`src/rtl/hilo_pkg.sv`:
```
// Shared definitions for the HI/LO multiply/divide unit: opcodes, FSM states
// and the counter-width helper.
package hilo_pkg;

    typedef enum logic [2:0] {
        OP_MTLO  = 3'd0,
        OP_MTHI  = 3'd1,
        OP_MTHL  = 3'd2,
        OP_MULT  = 3'd3,
        OP_MULTU = 3'd4,
        OP_DIV   = 3'd5,
        OP_DIVU  = 3'd6,
        OP_RSVD  = 3'd7
    } op_e;

    typedef enum logic [1:0] {
        ST_IDLE,
        ST_MUL,
        ST_DIV,
        ST_FIX
    } state_e;

    function automatic int clog2(input int value);
        int result;
        int rest;
        result = 0;
        rest   = value - 1;
        while (rest > 0) begin
            result++;
            rest = rest >> 1;
        end
        return result;
    endfunction

endpackage

```
`src/rtl/hilo_if.sv`:
```
// Issue/handshake bundle between the execute stage and the HI/LO unit.
interface hilo_if #(parameter int DATA_W = 32);
    logic              op_valid;
    logic [2:0]        op_code;
    logic [DATA_W-1:0] src_a;
    logic [DATA_W-1:0] src_b;
    logic              cancel;
    logic              op_ready;
    logic              busy;
    logic              done;
    logic [DATA_W-1:0] hi;
    logic [DATA_W-1:0] lo;

    modport master (
        output op_valid, op_code, src_a, src_b, cancel,
        input  op_ready, busy, done, hi, lo
    );

    modport slave (
        input  op_valid, op_code, src_a, src_b, cancel,
        output op_ready, busy, done, hi, lo
    );
endinterface

```
`src/rtl/hilo_div.sv`:
```
// Iterative restoring radix-2 divider on operand magnitudes; the sign fix-up
// is applied combinationally on the outputs.
module hilo_div
    import hilo_pkg::*;
#(
    parameter int DATA_W = 32
) (
    input  logic              clk,
    input  logic              resetn,
    input  logic              i_start,
    input  logic              i_signed,
    input  logic [DATA_W-1:0] i_dividend,
    input  logic [DATA_W-1:0] i_divisor,
    input  logic              i_cancel,
    output logic [DATA_W-1:0] o_quotient,
    output logic [DATA_W-1:0] o_remainder,
    output logic              o_valid
);
    localparam int CNT_W = clog2(DATA_W);

    logic [DATA_W-1:0] r_rem;
    logic [DATA_W-1:0] r_quo;
    logic [DATA_W-1:0] r_dvs;
    logic [CNT_W-1:0]  r_cnt;
    logic              r_run;
    logic              r_valid;
    logic              r_neg_q;
    logic              r_neg_r;

    logic              w_a_neg;
    logic              w_b_neg;
    logic [DATA_W-1:0] w_a_mag;
    logic [DATA_W-1:0] w_b_mag;
    logic [DATA_W:0]   w_shift;
    logic [DATA_W:0]   w_diff;

    assign w_a_neg = i_signed & i_dividend[DATA_W-1];
    assign w_b_neg = i_signed & i_divisor[DATA_W-1];
    assign w_a_mag = w_a_neg ? -i_dividend : i_dividend;
    assign w_b_mag = w_b_neg ? -i_divisor : i_divisor;

    // Partial remainder stays below the divisor, so bit DATA_W of the difference is its sign.
    assign w_shift = {r_rem, r_quo[DATA_W-1]};
    assign w_diff  = w_shift - {1'b0, r_dvs};

    always_ff @(posedge clk or negedge resetn) begin
        if (!resetn) begin
            r_rem   <= '0;
            r_quo   <= '0;
            r_dvs   <= '0;
            r_cnt   <= '0;
            r_run   <= 1'b0;
            r_valid <= 1'b0;
            r_neg_q <= 1'b0;
            r_neg_r <= 1'b0;
        end else if (i_cancel) begin
            r_run   <= 1'b0;
            r_valid <= 1'b0;
        end else if (i_start) begin
            r_rem   <= '0;
            r_quo   <= w_a_mag;
            r_dvs   <= w_b_mag;
            r_cnt   <= CNT_W'(DATA_W - 1);
            r_run   <= 1'b1;
            r_valid <= 1'b0;
            r_neg_q <= w_a_neg ^ w_b_neg;
            r_neg_r <= w_a_neg;
        end else if (r_run) begin
            if (!w_diff[DATA_W]) begin
                r_rem <= w_diff[DATA_W-1:0];
                r_quo <= {r_quo[DATA_W-2:0], 1'b1};
            end else begin
                r_rem <= w_shift[DATA_W-1:0];
                r_quo <= {r_quo[DATA_W-2:0], 1'b0};
            end
            r_cnt   <= r_cnt - 1'b1;
            r_run   <= (r_cnt != '0);
            r_valid <= (r_cnt == '0);
        end else begin
            r_valid <= 1'b0;
        end
    end

    assign o_quotient  = r_neg_q ? -r_quo : r_quo;
    assign o_remainder = r_neg_r ? -r_rem : r_rem;
    assign o_valid     = r_valid;

endmodule

```
`src/rtl/hilo_muldiv.sv`:
```
// HI/LO register pair with single-cycle MT* writes, a pipelined multiplier
// and the iterative divider, sequenced by a four-state FSM.
module hilo_muldiv
    import hilo_pkg::*;
#(
    parameter int DATA_W     = 32,
    parameter int MUL_STAGES = 2
) (
    input logic  clk,
    input logic  resetn,
    hilo_if.slave bus
);
    localparam int CNT_W  = clog2(DATA_W);
    localparam int PROD_W = 2 * DATA_W;

    state_e            r_state;
    state_e            w_state_n;
    logic [CNT_W-1:0]  r_cnt;
    logic [CNT_W-1:0]  w_cnt_n;
    logic [DATA_W-1:0] r_hi;
    logic [DATA_W-1:0] r_lo;
    logic [DATA_W-1:0] w_hi_n;
    logic [DATA_W-1:0] w_lo_n;
    logic              w_done;

    op_e               w_op;
    logic              w_accept;
    logic              w_mul_load;
    logic              w_div_start;
    logic              w_div_zero;
    logic              w_mul_signed;
    logic [PROD_W-1:0] w_a_ext;
    logic [PROD_W-1:0] w_b_ext;
    logic [PROD_W-1:0] w_prod;
    logic [PROD_W-1:0] r_pipe [MUL_STAGES];

    logic [DATA_W-1:0] w_quo;
    logic [DATA_W-1:0] w_rem;
    logic              w_div_valid;

    assign w_op         = op_e'(bus.op_code);
    assign w_accept     = bus.op_valid & (r_state == ST_IDLE) & ~bus.cancel;
    assign w_div_zero   = (bus.src_b == '0);
    assign w_mul_load   = w_accept & ((w_op == OP_MULT) | (w_op == OP_MULTU));
    assign w_div_start  = w_accept & ((w_op == OP_DIV) | (w_op == OP_DIVU)) & ~w_div_zero;
    assign w_mul_signed = (w_op == OP_MULT);

    // Extending to the full product width lets one unsigned multiply serve both signednesses.
    assign w_a_ext = w_mul_signed ? {{DATA_W{bus.src_a[DATA_W-1]}}, bus.src_a} : {{DATA_W{1'b0}}, bus.src_a};
    assign w_b_ext = w_mul_signed ? {{DATA_W{bus.src_b[DATA_W-1]}}, bus.src_b} : {{DATA_W{1'b0}}, bus.src_b};
    assign w_prod  = w_a_ext * w_b_ext;

    always_ff @(posedge clk or negedge resetn) begin
        if (!resetn) begin
            for (int i = 0; i < MUL_STAGES; i++) r_pipe[i] <= '0;
        end else begin
            if (w_mul_load) r_pipe[0] <= w_prod;
            for (int i = 1; i < MUL_STAGES; i++) r_pipe[i] <= r_pipe[i-1];
        end
    end

    hilo_div #(.DATA_W(DATA_W)) u_div (
        .clk         (clk),
        .resetn      (resetn),
        .i_start     (w_div_start),
        .i_signed    (w_op == OP_DIV),
        .i_dividend  (bus.src_a),
        .i_divisor   (bus.src_b),
        .i_cancel    (bus.cancel),
        .o_quotient  (w_quo),
        .o_remainder (w_rem),
        .o_valid     (w_div_valid)
    );

    always_ff @(posedge clk or negedge resetn) begin
        if (!resetn) begin
            r_state <= ST_IDLE;
            r_cnt   <= '0;
            r_hi    <= '0;
            r_lo    <= '0;
        end else begin
            r_state <= w_state_n;
            r_cnt   <= w_cnt_n;
            r_hi    <= w_hi_n;
            r_lo    <= w_lo_n;
        end
    end

    always_comb begin
        w_state_n = r_state;
        w_cnt_n   = r_cnt;
        w_hi_n    = r_hi;
        w_lo_n    = r_lo;
        w_done    = 1'b0;
        case (r_state)
            ST_IDLE: begin
                if (w_accept) begin
                    case (w_op)
                        OP_MTLO: w_lo_n = bus.src_a;
                        OP_MTHI: w_hi_n = bus.src_a;
                        OP_MTHL: begin
                            w_hi_n = bus.src_a;
                            w_lo_n = bus.src_b;
                        end
                        OP_MULT, OP_MULTU: begin
                            w_state_n = ST_MUL;
                            w_cnt_n   = CNT_W'(MUL_STAGES - 1);
                        end
                        OP_DIV, OP_DIVU: begin
                            if (w_div_zero) begin
                                w_state_n = ST_FIX;
                            end else begin
                                w_state_n = ST_DIV;
                                w_cnt_n   = CNT_W'(DATA_W - 1);
                            end
                        end
                        default: ;
                    endcase
                end
            end
            ST_MUL: begin
                if (bus.cancel) begin
                    w_state_n = ST_IDLE;
                end else if (r_cnt == '0) begin
                    w_done    = 1'b1;
                    w_state_n = ST_IDLE;
                    {w_hi_n, w_lo_n} = r_pipe[MUL_STAGES-1];
                end else begin
                    w_cnt_n = r_cnt - 1'b1;
                end
            end
            ST_DIV: begin
                if (bus.cancel) begin
                    w_state_n = ST_IDLE;
                end else if (r_cnt == '0) begin
                    w_state_n = ST_FIX;
                end else begin
                    w_cnt_n = r_cnt - 1'b1;
                end
            end
            ST_FIX: begin
                w_state_n = ST_IDLE;
                // A divide by zero reaches here without a divider result, so nothing is written.
                if (!bus.cancel) begin
                    w_done = 1'b1;
                    if (w_div_valid) begin
                        w_lo_n = w_quo;
                        w_hi_n = w_rem;
                    end
                end
            end
            default: w_state_n = ST_IDLE;
        endcase
    end

    assign bus.op_ready = (r_state == ST_IDLE);
    assign bus.busy     = (r_state != ST_IDLE);
    assign bus.done     = w_done;
    assign bus.hi       = r_hi;
    assign bus.lo       = r_lo;

endmodule

```
`src/flat_wrapper.sv`:
```
// flat-port wrapper written by rule: the top's interface ports become plain ports
module hilo_muldiv_flat import hilo_pkg::*;
#(
    parameter int DATA_W     = 32,
    parameter int MUL_STAGES = 2
)
  (clk, resetn, bus_op_valid, bus_op_code, bus_src_a, bus_src_b, bus_cancel, bus_op_ready, bus_busy, bus_done, bus_hi, bus_lo);
  hilo_if #(.DATA_W(DATA_W)) bus_i ();
  input logic clk;
  input logic resetn;
  input wire logic [$bits(bus_i.op_valid)-1:0] bus_op_valid;
  input wire logic [$bits(bus_i.op_code)-1:0] bus_op_code;
  input wire logic [$bits(bus_i.src_a)-1:0] bus_src_a;
  input wire logic [$bits(bus_i.src_b)-1:0] bus_src_b;
  input wire logic [$bits(bus_i.cancel)-1:0] bus_cancel;
  output wire logic [$bits(bus_i.op_ready)-1:0] bus_op_ready;
  output wire logic [$bits(bus_i.busy)-1:0] bus_busy;
  output wire logic [$bits(bus_i.done)-1:0] bus_done;
  output wire logic [$bits(bus_i.hi)-1:0] bus_hi;
  output wire logic [$bits(bus_i.lo)-1:0] bus_lo;
  assign bus_i.op_valid = bus_op_valid;
  assign bus_i.op_code = bus_op_code;
  assign bus_i.src_a = bus_src_a;
  assign bus_i.src_b = bus_src_b;
  assign bus_i.cancel = bus_cancel;
  assign bus_op_ready = bus_i.op_ready;
  assign bus_busy = bus_i.busy;
  assign bus_done = bus_i.done;
  assign bus_hi = bus_i.hi;
  assign bus_lo = bus_i.lo;
  hilo_muldiv #(.DATA_W(DATA_W), .MUL_STAGES(MUL_STAGES)) u_core (.clk(clk), .resetn(resetn), .bus(bus_i));
endmodule
```
`config.mk`:
```
export PLATFORM = asap7
export DESIGN_NAME = hilo_muldiv_flat
export DESIGN_NICKNAME = d
export VERILOG_FILES = /design/src/rtl/hilo_pkg.sv /design/src/rtl/hilo_if.sv /design/src/rtl/hilo_div.sv /design/src/rtl/hilo_muldiv.sv /design/src/flat_wrapper.sv
export SDC_FILE = /design/constraint.sdc
export NUM_CORES = 2
export LEC_CHECK = 0
export BUFFER_PORTS_ARGS = -buffer_cell BUFx2_ASAP7_75t_R
export CAP_MARGIN = 20
export CORE_AREA = 3 3 50.2 55.1
export CORNER = WC
export CTS_BUF_LIST = BUFx8_ASAP7_75t_R
export CTS_CLUSTER_SIZE = 25
export DETAILED_ROUTE_END_ITERATION = 10
export DIE_AREA = 0 0 53.2 58.1
export GPL_TIMING_DRIVEN = 0
export PLACE_DENSITY = 0.67
export REMOVE_ABC_BUFFERS = 1
export SLEW_MARGIN = 20
export SYNTH_ARGS = -nofsm -noshare
export SYNTH_HDL_FRONTEND = slang
export SYNTH_HIERARCHICAL = 1
export SYNTH_MINIMUM_KEEP_SIZE = 0
export SYNTH_SLANG_ARGS = --single-unit
```
`constraint.sdc`:
```
# times in ps, capacitances in fF
create_clock -name clk -period 2740 [get_ports clk]
set_input_delay 548 -clock clk [delete_from_list [all_inputs] [get_ports clk]]
set_output_delay 548 -clock clk [all_outputs]
set_load 0.5 [all_outputs]
```
---- After elaboration in Yosys (flattened, before gate mapping) ----
Index checks and enable logic that the tools add are counted.
storage, ports and cells
  register bits after elaboration ......... 304
  word-level logic and storage cells ...... 128
  input bits .............................. 71
cells by class
  $add $sub $neg .......................... 7
  equal/unequal tests ..................... 22
  multiplexer cells ....................... 52
  bitwise logic cells ..................... 12
  multiply operators ...................... 1
  reductions and logical operators ........ 20
operators with widths
  kind                 number
  $mux 32              20
  $pmux 32 s3          2
  $mux 64              2
  $neg 32->32          4
  $mul 64x64->64       1
  $pmux 32 s2          1
  $sub 33x32->33       1
  $logic_not 32->1     1
  $mux 5               6
  $pmux 5 s2           2
  $reduce_and 7->1     2
  $ne 2x2->1 const B   6
  $mux 1               11
  $logic_not 5->1      2
  $mux 2               5
  $sub 5x1->5 const B  2
  $eq 3x3->1 const B   3
  $pmux 2 s4           1
  $reduce_or 2->1      4
  $and 1x1->1          7
  $eq 3x2->1 const B   2
  $ne 3x1->1 const B   2
  $ne 3x2->1 const B   2
  $reduce_and 6->1     1
  other kinds (17)     24

---- Longest topological paths before layout ----
  depth after elaboration ................. 7
  gate-level depth with buffers ........... 44

---- By module ----
The synthesis kept the hierarchy.
modules (own cells, without submodules)
  module       area an instance (um^2)  times used  cells an instance
  hilo_muldiv  818.813                  1           7494
  hilo_div     153.323                  1           1183

---- Worst setup path after synthesis ----
OpenSTA, ideal clock, no wires.
  kind .................................... input-to-reg
  start point ............................. input bus_op_code[2]
  end point ............................... register u_core/r_pipe[127] (netlist name)
  required time ........................... 2705.3 ps
  setup slack ............................. -98.5 ps
  cell stages on the path ................. 40
  arrival time ............................ 2803.8 ps
  library setup time ...................... 34.7 ps
  cell sequence ........................... INVx1 AND3x1 BUFx2 BUFx2 BUFx2 BUFx2 BUFx2 BUFx2 BUFx2 AND3x1 INVx1 FAx1 XNOR2x2 XNOR2x2 FAx1 INVx1 XNOR2x2 INVx1 (+4 left out) FAx1 FAx1 XNOR2x2 XNOR2x2 XNOR2x2 XNOR2x2 XNOR2x2 XNOR2x2 XNOR2x2 XNOR2x2 XNOR2x2 XNOR2x2 XNOR2x1 XNOR2x2 XNOR2x1 XNOR2x2 XNOR2x1 AO21x1
on the way
  word-level cells in the longest chain between the ends .. 3
  elaborated cells between the ends (all ways) .. 7
  classes of those cells .................. mul: 1; eq/ne: 2; mux: 2; bitwise: 2
RTL lines
  element                                        RTL line                              source
  start, declared                                flat_wrapper.sv:12                    input wire logic [$bits(bus_i.op_code)-1:0] bus_op_code;
  $eq 3x2->1 or $eq 3x3->1 (tied branches)       hilo_muldiv.sv:44, hilo_muldiv.sv:46
  $mux 64, or another cell as far along          hilo_muldiv.sv:49                     assign w_a_ext = w_mul_signed ? {{DATA_W{bus.src_a[DATA_W-1]}}, bus.src_a} : {{DATA_W{1'b0}}, bus.src_a};
  $mul 64x64->64 or $and 1x1->1 (tied branches)  hilo_muldiv.sv:51, hilo_muldiv.sv:44
  end, declared                                  hilo_muldiv.sv:35                     logic [PROD_W-1:0] r_pipe [MUL_STAGES];
Several ways; a longest one is shown, not always the timed one.
A chain may end at the register's enable or synchronous reset.

---- Worst setup path after layout ----
Ends and elaborated chain as after synthesis.

==> impl_results.md <==
* Status: finished clean
* Worst Path Required at 2828 ps
* Die Ht at 58.1 um
* Worst Path Max Fanout at 13
* Crit Path Class: in2reg
* Post-synthesis sequential area ratio at 11.9%
* Row cnt at 192
* Share of cells above drive strength 1 at 36.0%
* Minimum clock period at 2682 ps
* Utilization after layout at 42.1%
* Drt total wl at 24,500 um
* Nets at 10,200
* Syn-to-layout area delta at 5.80%
* Clk buf depth at 3
* Max_slew headroom at 20.0%
* Core ar. at 0.00244 sq mm
* Die area at 0.00309 sq mm
* Initial cell density of the core at 39.8%
* Hold Vio Cnt, Final at 0
* XOR/XNOR Fraction of Synth Area at 14.3%
* Largest family of logic cells by synthesized area: adder cells
* Dpl hpwl at 20,600 um
* Max-Cap Viols at 0
* Design area at 0.00103 sq mm
* Total number of vias at 68,300
* Largest net degree at the start of global routing at 61
* Fin crit share at 97.9%
* CTS tree: built
* Most common cell after layout, fill and taps aside: INVx1
* Number of vias per cell at 7.25
* Simple-gate share of the synthesized area at 20.7%
* Crit start category: input port
* First-pass GRT wire length at 37,500 um
* Synth Cell Area at 972 sq um
* Initial DRC count at 1,566
* Diode count at 0
* Clk sinks at 304
* Warnings from Yosys at 34
* Slowest stage cell, crit path: FAx1
* Fin Clk Skew at 9.00 ps
* Remaining antenna violation count after routing at 0
* Worst path max stage delay at 235 ps
* Worst min path class: reg2reg
* CTS buffer count at 40
* Avg Cell Area, Syn at 0.112 sq um
* Setup_tns at 0 ps
* GR Overflow Total at 0
* RSZ-0062 raised after global routing: false
* Drt drc at 0
* Max Transition Viols Final at 0
* Drt pass-1 iters at 6
* Max Clock Freq at 373 MHz
* IO Count at 138
* Port Buf Inserts at 137
* Most frequent cells in the layout: INVx1, AND2x2, FAx1, XNOR2x2, NAND2x1
* Slew @ Worst Pin at 256 ps
* GP Congestion at 0.626
* CP Data Arrival Time at 2770 ps
* Setup Viol. Count Final at 0
* Compound-Gate Fraction of Synth Area at 10.1%
* Post-placement cell area at 0.00102 sq mm
* GRT Total Usage at 9.52%
* Distinct cells, synth at 47
* Worst setup EP type: flip-flop
* Die X at 53.2 um
* Clock transition at path regs at 24 ps
* Crit path top cell by count: XNOR2x2
* Mapped Cells at 8,677
* Yosys reg bits at 304
* Clock root buffer master: BUFx8
* WL per Instance at 2.60 um
* Vias in the first global route at 66,200
* Adder-cell share of the synthesized area at 28.6%
* CTS H-tree lvls at 2
* Clock Latency Late Sink at 124 ps
==> metal layers <==
layer  wire [um]  part of all wire [%]  track usage, %
M6             2                0.0082               0
M3         13000                    53            21.1
M4          2880                    12            1.85
M5           814                   3.3            1.93
M7             5                 0.020               0
M2          7800                    32            21.0
==> cell families (layout without fill, tap and decap cells) <==
| family | count (synthesis) | in the layout |
|---|---|---|
| adders and majority gates | 1434 | 1434 |
| other | 2 | 304 |
| AOI/OAI and AO/OA | 915 | 915 |
| buffers and inverters | 2896 | 2857 |
| DFF | 304 | 304 |
| and+or+nand+nor | 2263 | 2263 |
| xor gates and xnor gates | 863 | 863 |
==> flip-flops by register name, summed over array words and instances (netlist names), 2 cells and up <==
register            flops
u_core/r_cnt            5
u_core/u_div/r_cnt      5
u_core/u_div/r_dvs     32
u_core/u_div/r_quo     32
u_core/bus.hi          32
u_core/r_state          2
u_core/bus.lo          32
u_core/u_div/r_rem     32
u_core/r_pipe         128
==> critical path, delay by kind of cell <==
family	cells	cell delay (ps)
fa+ha+maj	8	855
compound gates	1	30
xor+xnor	15	708
buf+inv	11	430
simple gates	3	170
==> final timing paths <==
path,startpoint,slack (ps),to,depth (start not counted)
hold reg to reg,u_core/r_pipe[66],69,u_core/r_pipe[2],1
setup reg to reg,u_core/u_div/r_quo[1],1829,u_core/bus.lo[29],13
hold / removal,u_core/r_pipe[66],69,u_core/r_pipe[2],1
setup / recovery,bus_op_code[2],58,u_core/r_pipe[127],38
max in group asynchronous,resetn,2099,u_core/bus.hi[30],3
min in group asynchronous,resetn,433,u_core/r_cnt[0],1
==> metrics by stage <==
stage / setup slack [ps] / hold slack [ps] / std cells
floorplan: -100 / 69.9 / 8489
global placement: -675 / 71.3 / 9107
detailed placement: -258 / 72.1 / 9335
CTS: 37.9 / 69.3 / 9410
global route: 2.19 / 71.7 / 9421
finish: 57.7 / 68.9 / 9421
==> cell type report <==
cell class | count | area, sq um
tap | 481 | 14.0
fill | 11700 | 1420
sequential | 304 | 115
clock buffer | 49 | 8.57
inverter | 2406 | 105
clock inverter | 20 | 1.20
tie | 304 | 13.3
timing repair buffer | 382 | 55.2
multi-input combinational | 5475 | 716
==> timing repair <==
action / in CTS / in global routing
pin swaps: 2 / 5
hold buffers: 0 / 0
setup buffers: 6 / 1
gates resized for setup: 2 / 1
endpoints found under the setup margin: 1 / 1
gates cloned: 0 / 0
==> synthesized netlist by cell type (all sizes together) <==
master	n	share of area (%)
OR2	101	0.91
AOI22	3	0.045
NAND2	343	3.1
BUF	490	3.7
XOR2	272	4.5
AOI21	47	0.56
XNOR2	591	9.8
AOI211	10	0.18
DFFASRHQN	304	12
OR5	14	0.17
AO22	16	0.22
NAND3	12	0.20
AND4	28	0.29
AO32	42	0.50
AND3	212	1.9
AOI221	4	0.084
OA33	3	0.045
OA211	96	1.2
AO211	4	0.096
AO21	335	3.0
OAI22	9	0.13
AND5	6	0.072
AO31	5	0.12
OA21	225	2.4
AND2	1264	11
AO221	30	0.45
OR4	19	0.20
NOR2	142	1.3
FA	1231	26
TIEHI	2	0.0090
MAJ	203	2.7
OA22	5	0.075
NOR3	8	0.13
OAI21	74	0.89
OR3	114	1.0
INV	2406	11
OA31	7	0.16
Power is left out: the tool's default activity adds up to more than one toggle a clock period on the data nets, which glitch-free logic cannot reach.
